===== config.mk =====
export PLATFORM = asap7
export DESIGN_NAME = shift_sweep_sequencer
export DESIGN_NICKNAME = d
export VERILOG_FILES = /design/src/rtl/shift_sweep_sequencer.sv
export SDC_FILE = /design/constraint.sdc
export NUM_CORES = 1
export LEC_CHECK = 0
export ABC_AREA = 1
export ABC_CLOCK_PERIOD_IN_PS = 180
export BUFFER_PORTS_ARGS = -buffer_cell BUFx2_ASAP7_75t_R
export CAP_MARGIN = 20
export CORE_MARGIN = 0.75
export CORE_UTILIZATION = 45
export CORNER = TC
export CTS_BUF_LIST = BUFx4_ASAP7_75t_R
export DETAILED_ROUTE_END_ITERATION = 12
export PLACE_DENSITY = 0.74
export SLEW_MARGIN = 20
export SYNTH_ARGS = -nofsm -noshare
export SYNTH_HDL_FRONTEND = slang
export SYNTH_SLANG_ARGS = --single-unit

===== constraint.sdc =====
# times in ps, capacitances in fF
create_clock -name clk -period 180 [get_ports clk]
set_input_delay 36 -clock clk [delete_from_list [all_inputs] [get_ports clk]]
set_output_delay 36 -clock clk [all_outputs]
set_load 0.5 [all_outputs]

===== src/rtl/shift_sweep_sequencer.sv =====
// rtl/shift_sweep_sequencer.sv - registered command/result sequencer around an external rotate shifter
// Optional reference-rotator self-check enabled by SHIFT_SWEEP_CHECK_EN.
module shift_sweep_sequencer #(
    parameter  int N = 3,
    localparam int W = 2**N
) (
    input  logic         clk,
    input  logic         reset_n,
    input  logic         in_valid,
    output logic         in_ready,
    input  logic [W-1:0] in_data,
    input  logic         in_lr,
    input  logic         in_sweep,
    input  logic [N-1:0] in_amt,
    output logic [W-1:0] sh_a,
    output logic [N-1:0] sh_amt,
    output logic         sh_lr,
    input  logic [W-1:0] sh_y,
    output logic         out_valid,
    input  logic         out_ready,
    output logic [W-1:0] out_data,
    output logic [N-1:0] out_amt,
    output logic         out_last,
    output logic         busy,
    output logic         chk_err
);

    typedef enum logic [1:0] {IDLE, ISSUE, HOLD} state_t;

    state_t         state_q;
    logic           in_ready_q;
    logic           sweep_q;
    logic [W-1:0]   sh_a_q;
    logic [N-1:0]   sh_amt_q;
    logic [N-1:0]   sh_amt_d;
    logic           sh_lr_q;
    logic           out_valid_q;
    logic [W-1:0]   out_data_q;
    logic [N-1:0]   out_amt_q;
    logic           out_last_q;

    assign sh_amt_d = sh_amt_q + 1'b1;

    always_ff @(posedge clk or negedge reset_n) begin
        if (!reset_n) begin
            state_q     <= IDLE;
            in_ready_q  <= 1'b0;
            sweep_q     <= 1'b0;
            sh_a_q      <= '0;
            sh_amt_q    <= '0;
            sh_lr_q     <= 1'b0;
            out_valid_q <= 1'b0;
            out_data_q  <= '0;
            out_amt_q   <= '0;
            out_last_q  <= 1'b0;
        end else begin
            case (state_q)
                IDLE: begin
                    in_ready_q <= 1'b1;
                    if (in_valid && in_ready_q) begin
                        sh_a_q     <= in_data;
                        sh_lr_q    <= in_lr;
                        sh_amt_q   <= in_sweep ? '0 : in_amt;
                        sweep_q    <= in_sweep;
                        in_ready_q <= 1'b0;
                        state_q    <= ISSUE;
                    end
                end
                ISSUE: begin
                    out_data_q  <= sh_y;
                    out_amt_q   <= sh_amt_q;
                    out_last_q  <= !sweep_q || (sh_amt_q == '1);
                    out_valid_q <= 1'b1;
                    state_q     <= HOLD;
                end
                HOLD: begin
                    if (out_ready) begin
                        out_valid_q <= 1'b0;
                        if (out_last_q) begin
                            in_ready_q <= 1'b1;
                            state_q    <= IDLE;
                        end else begin
                            // A sweep stops at all-ones, so the increment never wraps.
                            sh_amt_q <= sh_amt_d;
                            state_q  <= ISSUE;
                        end
                    end
                end
                default: state_q <= IDLE;
            endcase
        end
    end

    assign in_ready  = in_ready_q;
    assign sh_a      = sh_a_q;
    assign sh_amt    = sh_amt_q;
    assign sh_lr     = sh_lr_q;
    assign out_valid = out_valid_q;
    assign out_data  = out_data_q;
    assign out_amt   = out_amt_q;
    assign out_last  = out_last_q;
    assign busy      = (state_q != IDLE);

`ifdef SHIFT_SWEEP_CHECK_EN
    logic [2*W-1:0] rot_ext;
    logic [W-1:0]   ref_y;
    logic           chk_err_q;

    // Rotating a doubled word turns wrap-around into a plain shift.
    always_comb begin
        rot_ext = '0;
        ref_y   = '0;
        if (sh_lr_q) begin
            rot_ext = {sh_a_q, sh_a_q} >> sh_amt_q;
            ref_y   = rot_ext[W-1:0];
        end else begin
            rot_ext = {sh_a_q, sh_a_q} << sh_amt_q;
            ref_y   = rot_ext[2*W-1:W];
        end
    end

    always_ff @(posedge clk or negedge reset_n) begin
        if (!reset_n) begin
            chk_err_q <= 1'b0;
        end else if (state_q == ISSUE && sh_y != ref_y) begin
            chk_err_q <= 1'b1;
        end
    end

    assign chk_err = chk_err_q;
`else
    assign chk_err = 1'b0;
`endif

endmodule


==> impl_results.md, run 1 <==
- Clock Sinks: 29
- Worst reg2reg endpoint: sh_amt[0]
- Storage element area: 10.99 um2
- Post-route ant nets: 0
- Clock Path Buffers: 2
- First-pass GRT wire length: 800 um
- Setup repair after global routing missed its margin: yes
- Vias in the first global route: 1781
- Fin Hold WS: -0.04230 ps
- Pre-Repair DR Iteration Count: 3
- Crit. End Element: primary output
- Skew final: 2.812 ps
- GR Overflow Total: 0
- Max Cap Violations: 0
- Num CTS Buffers: 5
- Num ports: 53
- Share of post-route cells with drive strength above 1: 51.97%
- Worst-Skew Late Latency: 54 ps
- Max Transition Viols Final: 0
- Design Power: 1.383 mW
- CTS tree: built
- CTS root buf: BUFx4
- Drt via density: 5.197
- Post-route insts no fill: 356
- Total track usage: under 10%
- DRT M2 WL: 174 um
- Via Count: 1850
- Post-DP Area: 29.76 um2
- Drc violations: 0
- Min Clock Period, post-route: 217.8 ps
- Antenna cells: 0
- Row cnt: 26
- Fill cells: 255
- Hold Path Class: primary input to async pin
- #FFs+latches synth: 29
- DR top layer: M5
- Power Density: 38140 nW/um2
- Die Height: 8.654 um
- Worst-case reg-to-reg path depth: 7
- Seq/Total Area, Yosys: a little under half
- Setup slack at placement: -17.53 ps
- Worst endpoint required time: 144 ps
- Placed Cells: 296
- M4 wire len: 35 um
- Status: finished, violations left
- Avg Synthesized Cell Area: 0.1449 um2
- Fin nets: 328
- Failing checks: negative hold slack, negative setup slack
- HPWL after DPL: 324.9 um
- Clk pin slew, worst setup/hold paths: 19 ps
- Worst slew pin tran: ~130 ps
- Leakage power: ~28 nW
- Syn Std Cell Area: 23.04 um2
- Multi-input gate area: around 10 um2
- CORE AREA: between 50 and 60 um2
- Netlist cell types: 25
- Routed length per placed instance: between 1 and 1.5 um
- Design Area, Final: 36.28 um2
- H-Tree Depth: 2
- Routability cong.: roughly 0.53
- Final worst slack: -37.83 ps
- Max Freq: around 4600 MHz
- Routed wire length on M3: 256 um
- Final period utilization: 121.0%
- PortBufs: 51
- Slew HR: 59.35%
- CP Class: flip-flop to primary output
- Area grow syn2layout: 57.47%
- Syn Inst Count: 159
- Critical R2R Launch: state_q[1]
- # setup viols final: 53
- R2r setup slk: -37 ps
- CP Launch Type: flip-flop
- Worst VDD drop: 7684 uV
- Worst Path Max Fanout: 2
- Initial drt markers: 9
- Die X: 8.654 um
- Final wirelength: around 500 um
- Initial Util: between 40 and 50%
- Largest net degree at the start of global routing: 30
- Hold Fails Final Rpt: 1
- CP arrival: 182 ps
- Yosys warnings: 1
- Die ar.: 74.89 um2
## where the power goes
part,switching (mW),internal (mW),total [mW]
Clock,0.0690,0.0543,0.123
Sequential,0.0431,0.306,0.349
Combinational,0.401,0.510,0.911
## worst max-delay path by stage
stage	start	to	slack, ps
2_1_floorplan	state_q[0]	sh_amt[1]	-24
3_3_place_gp	state_q[0]	sh_amt[2]	-16
3_5_place_dp	state_q[0]	sh_amt[2]	-18
4_1_cts	state_q[0]	busy	-38
5_1_grt	state_q[1]	out_amt[2]	-44
6_report	state_q[1]	busy	-38
## what timing repair did
item	in CTS	in global routing
setup endpoints to repair	55	56
setup buffers	31	12
gates resized for setup	41	9
hold buffers	1	7
cloned	1	1
endpoints found under the hold margin	1	7
pin swaps	4	8
## cell usage after synthesis
master | number | area (um2)
AND2x4 | 1 | 0.1458
TIELOx1 | 1 | 0.04374
BUFx6f | 3 | 0.4374
AND3x1 | 9 | 0.7873
XNOR2x2 | 1 | 0.1604
BUFx2 | 3 | 0.2187
NAND3x2 | 1 | 0.2916
AO21x1 | 22 | 1.925
NAND2x1 | 15 | 1.312
NOR2x1 | 14 | 1.225
BUFx12f | 3 | 0.7873
NAND2x2 | 6 | 0.8748
INVx3 | 1 | 0.07290
TIEHIx1 | 1 | 0.04374
NAND3x1 | 1 | 0.1604
NOR3x2 | 1 | 0.2916
INVx1 | 31 | 1.356
DFFASRHQNx1 | 29 | 10.99
AOI22x1 | 1 | 0.1458
NOR3x1 | 2 | 0.3208
OA21x2 | 3 | 0.3062
NOR2x2 | 2 | 0.2916
AND2x2 | 2 | 0.1750
OAI21x1 | 5 | 0.5832
INVx4 | 1 | 0.08748
## layout make-up
class | instances | area share, %
Sequential cell | 29 | 30.31
Timing Repair Buffer | 117 | 28.50
Multi-Input combinational cell | 87 | 26.89
Inverter | 33 | 4.622
Tap cell | 52 | 4.180
Tie cell | 30 | 3.617
Clock buffer | 5 | 1.407
Clock inverter | 3 | 0.4823
## registers in the layout (all words and copies together) (netlist names)
register,cells
sh_amt,3
out_last,1
state_q,2
sweep_q,1
in_ready,1
out_amt,3
out_valid,1
sh_lr,1
sh_a,8
out_data,8
## worst max-delay path: stages (launching register included)
cell,delay (ps)
DFFASRHQNx1,62
BUFx6f,23
NAND2x2,12
BUFx3,17
BUFx3,15
## logic make-up (layout without fill, tap and decap cells)
kind of cell / count (synthesis) / in the layout / synth area share (%)
AND/OR/NAND/NOR: 54 / 55 / 25.51
buffers and inverters: 42 / 158 / 12.85
AO/OA/AOI/OAI: 31 / 31 / 12.85
flip-flops: 29 / 29 / 47.72
other: 2 / 30 / 0.3797
XOR/XNOR: 1 / 1 / 0.6962
## cells in the final DEF, fill, tap and decap left out
| master | n |
|---|---|
| BUFx3 | 74 |
| BUFx2 | 33 |
| DFFASRHQNx1 | 29 |
| TIEHIx1 | 29 |
| INVx1 | 26 |
| AO21x1 | 22 |
| NOR2x1 | 12 |
| NAND2x2 | 11 |
| NAND2x1 | 11 |
| BUFx6f | 10 |
| AND3x1 | 9 |
| INVx2 | 7 |
| OAI21x1 | 5 |
| BUFx4 | 5 |
| NOR2x2 | 4 |
| OA21x2 | 3 |
| INVx6 | 2 |
| NOR3x2 | 2 |
| NAND3x2 | 2 |
| AND2x2 | 2 |
| INVx3 | 1 |
| NOR3x1 | 1 |
| AND2x4 | 1 |
| XNOR2x2 | 1 |
| AOI22x1 | 1 |
| TIELOx1 | 1 |
## metal layers
metal / up-vias / global-route usage, %
M1: 734 / -
M2: 971 / 17.17
M3: 105 / 17.17
M4: 40 / 2.888
M5: 0 / 4.124
M6: 0 / 0
M7: - / 0
## metrics by stage
step                      utilization [%]  setup TNS [ps]
after floorplan                         -          -188.8
after global placement              59.47          -191.1
after detailed placement            59.47          -247.0
after CTS                           68.41          -993.6
after global routing                72.49           -1381
final                               72.49           -1042
(Power assumes the default switching activity.)
==> inputs of run 2 (changes only) <==
CORE_MARGIN = 1.2   (was 0.75)
CTS_BUF_LIST = not set   (was BUFx4_ASAP7_75t_R)
==> run 2 against run 1 <==
Compared with the run above:
- the flow finishes with violations (negative setup slack)
- critical endpoint is now out_data[0]
- combinational power is 2.7% lower
- flip-flop and latch count unchanged
- critical path type is now flip-flop to flip-flop
- worst setup slack lost 3.2 ps
- sequential share of layout area grew 0.46 points
- critical path depth is 3 higher
- hold slack better by 0.68 ps
- non-clock buffer count decreased by 3
- core utilization increased by 2.3 points
- sequential power is essentially flat
- total power is 1.6% lower
- clock skew is 1.4 ps higher
==> impl_results.md, run 2 (synthesized netlist as in run 1, its figures left out) <==
- Worst-case reg-to-reg path depth: 7 (unchanged)
- Clock Path Buffers: 2 (unchanged)
- CORE AREA: 47.75 um2 (was 50.04 um2)
- Row cnt: 25 (was 26)
- Die X: 9.554 um (was 8.654 um)
- CTS root buf: BUFx2 (was BUFx4)
- Num ports: 53 (unchanged)
- Max Freq: 4524 MHz (was 4591 MHz)
- Skew final: 4.196 ps (was 2.812 ps)
- Worst VDD drop: 8345 uV (was 7684 uV)
- First-pass GRT wire length: 779 um (was 800 um)
- Worst reg2reg endpoint: out_data[0] (was sh_amt[0])
- Setup crit start: state_q[1] (unchanged)
- # setup viols final: 50 (was 53)
- Failing checks: negative setup slack (was negative hold slack, negative setup slack)
- Crit. End Element: flip-flop (was primary output)
- Hold Path Class: primary input to async pin (unchanged)
- PortBufs: 51 (unchanged)
- Total track usage: 6.824% (was 8.461%)
- Status: finished, violations left (unchanged)
- H-Tree Depth: 2 (unchanged)
- Worst endpoint required time: 213 ps (was 144 ps)
- Max Transition Viols Final: 0 (unchanged)
- R2r setup slk: -41 ps (was -37 ps)
- Design Power: 1.361 mW (was 1.383 mW)
- Via Count: 1849 (was 1850)
- Drc violations: 0 (unchanged)
- Setup slack at placement: -17.25 ps (was -17.53 ps)
- Worst Path Max Fanout: 6 (was 2)
- Num CTS Buffers: 5 (unchanged)
- Final worst slack: -41.05 ps (was -37.83 ps)
- Die Height: 9.554 um (was 8.654 um)
- CP Launch Type: flip-flop (unchanged)
- Routability cong.: 0.5279 (was 0.5273)
- Drt via density: 5.268 (was 5.197)
- CTS tree: built (unchanged)
- GR Overflow Total: 0 (unchanged)
- Most common cell after layout, fill and taps aside: BUFx3 (unchanged)
- Most frequent cells in the layout: BUFx3 (71), BUFx2 (38), DFFASRHQNx1 (29), TIEHIx1 (29), INVx1 (25) (was BUFx3 (74), BUFx2 (33), DFFASRHQNx1 (29), TIEHIx1 (29), INVx1 (26))
- Antenna cells: 0 (unchanged)
- Initial Util: 48.24% (was 46.04%)
- Leakage power: 27.50 nW (was 28.03 nW)
- CP Capture Point: out_data[0] (was busy)
- CP arrival: 254 ps (was 182 ps)
- Area grow syn2layout: 55.13% (was 57.47%)
- Hold Fails Final Rpt: 0 (was 1)
- Share of post-route cells with drive strength above 1: 51.16% (was 51.97%)
- Critical R2R Launch: state_q[1] (unchanged)
- Clk pin slew, worst setup/hold paths: 30 ps (was 19 ps)
- Post-route ant nets: 0 (unchanged)
- Max Cap Violations: 0 (unchanged)
- Clock Sinks: 29 (unchanged)
- Largest net degree at the start of global routing: 30 (unchanged)
- Routed length per placed instance: 1.442 um (was 1.396 um)
- Worst slew pin tran: 129.2 ps (was 130.1 ps)
- Worst-Skew Late Latency: 50 ps (was 54 ps)
- CP Class: flip-flop to flip-flop (was flip-flop to primary output)
- Vias in the first global route: 1699 (was 1781)
- Setup repair after global routing missed its margin: yes (unchanged)
- HPWL after DPL: 341 um (was 324.9 um)
- Initial drt markers: 29 (was 9)
- Power Density: 38090 nW/um2 (was 38140 nW/um2)
- Design Area, Final: 35.74 um2 (was 36.28 um2)
- Die ar.: 91.28 um2 (was 74.89 um2)
- Min Clock Period, post-route: 221.1 ps (was 217.8 ps)
- Slew HR: 59.62% (was 59.35%)
- Final period utilization: 122.8% (was 121.0%)
- Fin nets: 325 (was 328)
- Final wirelength: 506 um (was 497 um)
- Post-DP Area: 29.55 um2 (was 29.76 um2)
- Pre-Repair DR Iteration Count: 3 (unchanged)
-- run 2: metal layers --
layer | wire length, um | global-route usage [%] | up-vias
M2 | 183 | 14.27 | 995
M6 | 0 | 0 | 0
M4 | 48 | 3.014 | 36
M7 | 0 | 0 | -
M5 | 34 | 3.276 | 0
M1 | - | - | 728
M3 | 240 | 12.99 | 90
-- run 2: what timing repair did --
action	CTS	global route
setup buffers	28	11
hold endpoints to repair	6	3
endpoints found under the setup margin	53	56
pin swaps	8	7
hold buffers	6	3
cloned	2	1
resized for setup	45	4
-- run 2: power by group --
part / internal [mW] / switching, mW
logic: 0.492 / 0.394
clock network: 0.0559 / 0.0694
registers: 0.305 / 0.0453
-- run 2: layout make-up --
type / count / area (um2)
Multi-Input combinational cell: 87 / 9.564
Fill cell: 240 / 12.01
Inverter: 33 / 1.648
Tie cell: 30 / 1.312
Tap cell: 50 / 1.458
Sequential cell: 29 / 10.99
Clock buffer: 6 / 0.5686
Timing Repair Buffer: 114 / 10.05
Clock inverter: 2 / 0.1458
-- run 2: through the flow --
step,util (%),instances,hold WS [ps],setup TNS [ps]
floorplan,-,187,14.84,-188.8
global placement,61.89,293,55.83,-205.6
detailed placement,61.89,293,56.99,-237.2
CTS,72.03,337,0.8028,-1202
global route,74.84,351,0.7838,-1511
finish,74.84,351,0.6363,-1167
-- run 2: critical path, cell delays in order (launching register included) --
cell         delay [ps]
DFFASRHQNx1          66
BUFx6f               24
BUFx6f               22
INVx6                12
NOR2x2               21
BUFx6f               28
NOR2x1               12
AO21x1               16
-- run 2: how the worst min path moves through the flow --
stage,startpoint,end,slack [ps]
floorplan,reset_n,in_ready,15
global placement,out_ready,out_valid,56
detailed placement,out_ready,out_valid,57
CTS,sh_y[0],out_data[0],0.8
global route,reset_n,sh_a[2],0.8
finish,reset_n,sh_a[2],0.6
==> inputs of run 3 (changes only) <==
ABC_CLOCK_PERIOD_IN_PS = 270   (was 180)
CTS_CLUSTER_DIAMETER = 25   (was not set)
PLACE_DENSITY = 0.72   (was 0.74)
clock period = 270 ps   (was 180 ps; I/O delays follow)
==> run 3 against run 2 <==
Compared with the run above:
- the run now ends clean
- flip-flop and latch count did not move
- wire length fell by 17%
- cell area fell by 19%
- critical path depth fell by 4
- hold slack improved by 17 ps
- sequential share of layout area rose by 7.1 points
- first-iteration DRC count fell by 14%
- highest routed layer unchanged
==> impl_results.md, run 3 (synthesized netlist as in run 1, its figures left out) <==
- Placed Cells: 283 (was 293)
- Most common cell after layout, fill and taps aside: BUFx2 (was BUFx3)
- Largest net degree at the start of global routing: 30 (unchanged)
- Clk pin slew, worst setup/hold paths: 27 ps (was 30 ps)
- Setup bufs post-CTS: 0 (was 28)
- Clock Sinks: 29 (unchanged)
- Crit path max-delay family: flip-flops (was buffers and inverters)
- Setup repair after global routing missed its margin: no (was yes)
- Total track usage: 6.027% (was 6.824%)
- Worst endpoint required time: 216 ps (was 213 ps)
- Status: finished, final reports clean (was finished, violations left)
- CTS tree: built (unchanged)
- CP Class: flip-flop to primary output (was flip-flop to flip-flop)
- Slowest CP cell: DFFASRHQNx1 (unchanged)
- Leakage power: 17.92 nW (was 27.50 nW)
- Fin nets: 265 (was 325)
- Vias in the first global route: 1495 (was 1699)
- Die X: 9.554 um (unchanged)
- Design Power: 678.6 uW (was 1.361 mW)
- Crit. End Element: primary output (was flip-flop)
- Final period utilization: 95.77%
- # setup viols final: 0 (was 50)
- Most frequent cells in the layout: BUFx2 (57), INVx1 (31), DFFASRHQNx1 (29), TIEHIx1 (29), AO21x1 (22) (was BUFx3 (71), BUFx2 (38), DFFASRHQNx1 (29), TIEHIx1 (29), INVx1 (25))
- Crit path largest cell delay: 80 ps (was 66 ps)
- Drc violations: 0 (unchanged)
- Hold Path Class: primary input to flip-flop (was primary input to async pin)
- Worst VDD drop: 4185 uV (was 8345 uV)
- Min Clock Period, post-route: 258.6 ps
- First-pass GRT wire length: 688 um (was 779 um)
- Share of post-route cells with drive strength above 1: 33.75% (was 51.16%)
- DR top layer: M5 (unchanged)
- Power Density: 23390 nW/um2 (was 38090 nW/um2)
- Hold buffers post-CTS: 0 (was 6)
- Routed wire length on M3: 177 um (was 240 um)
- Cts repair resizes: 0 (was 45)
- GR Overflow Total: 0 (unchanged)
- Initial Util: 48.24% (unchanged)
- Antenna cells: 0 (unchanged)
- Final wirelength: 418 um (was 506 um)
- Initial drt markers: 25 (was 29)
- PortBufs: 51 (unchanged)
- Max Transition Viols Final: 0 (unchanged)
- Die ar.: 91.28 um2 (unchanged)
- Post-route insts no fill: 290 (was 351)
- Worst-Skew Late Latency: 49 ps (was 50 ps)
- H-Tree Depth: 2 (unchanged)
- DRT M2 WL: 163 um (was 183 um)
- Buf/Inv on CP: 2 (was 4)
- Num CTS Buffers: 5 (unchanged)
- Row cnt: 25 (unchanged)
- Max Cap Violations: 0 (unchanged)
- Pre-Repair DR Iteration Count: 3 (unchanged)
- CORE AREA: 47.75 um2 (unchanged)
- Slew HR: 59.94% (was 59.62%)
- Via Count: 1580 (was 1849)
- Clock Path Buffers: 2 (unchanged)
- Skew final: 4.046 ps (was 4.196 ps)
- Setup TNS: 0 ps (was -1167 ps)
- Drt via density: 5.448 (was 5.268)
- Area grow syn2layout: 25.95% (was 55.13%)
- CTS root buf: BUFx2 (unchanged)
- Utilization after layout: 60.76% (was 74.84%)
- Hold Fails Final Rpt: 0 (unchanged)
- Worst slew pin tran: 128.2 ps (was 129.2 ps)
- M4 wire len: 48 um (unchanged)
- HPWL after DPL: 331.6 um (was 341 um)
- Crit path cell chain: BUFx3 -> NAND2x2 -> BUFx2 (was BUFx6f -> BUFx6f -> INVx6 -> NOR2x2 -> BUFx6f -> NOR2x1 -> AO21x1)
- Max Freq: 3867 MHz
- Die Height: 9.554 um (unchanged)
- CP Launch Type: flip-flop (unchanged)
- Post-route ant nets: 0 (unchanged)
- Routability cong.: 0.5111 (was 0.5279)
- Num ports: 53 (unchanged)
- Routed length per placed instance: 1.441 um (was 1.442 um)
- CP arrival: 205 ps (was 254 ps)
- Post-DP Area: 28.40 um2 (was 29.55 um2)
- Worst Path Max Fanout: 4 (was 6)
- Design Area, Final: 29.01 um2 (was 35.74 um2)
-- run 3: final timing paths --
path | endpoint | start | cells past startpoint | slack (ps)
min in group asynchronous | sh_a[2] | reset_n | 1 | 22
worst min register to register | out_valid | out_valid | 1 | 57
worst max-delay path | busy | state_q[1] | 3 | 11
worst max register to register | sweep_q | state_q[1] | 4 | 46
max in group asynchronous | out_data[6] | reset_n | 1 | 218
worst min-delay path | out_valid | out_ready | 2 | 18
-- run 3: layout make-up --
type,instances,area (um2)
flip-flops and latches,29,10.99
well taps,50,1.458
tie cells,30,1.312
repair buffers,55,4.126
fillers,285,18.74
clock buffers,7,0.6124
inverters,33,1.516
multi-input cells,86,8.996
-- run 3: power by group --
group	total, mW	internal, mW	switching, mW
registers	0.243	0.204	0.0398
logic	0.359	0.169	0.190
clock network	0.0759	0.0348	0.0412
-- run 3: through the flow --
step	setup WS (ps)	hold slack, ps
2_1_floorplan	63.22	32.84
3_3_place_gp	51.97	56.75
3_5_place_dp	49.67	57.63
4_1_cts	11.09	17.15
5_1_grt	3.776	14.35
6_report	11.42	18.08
-- run 3: routing by layer --
metal	vias up	global-route usage, %
M1	607	-
M5	0	2.754
M2	843	13.43
M7	-	0
M6	0	0
M3	97	10.47
M4	33	3.196
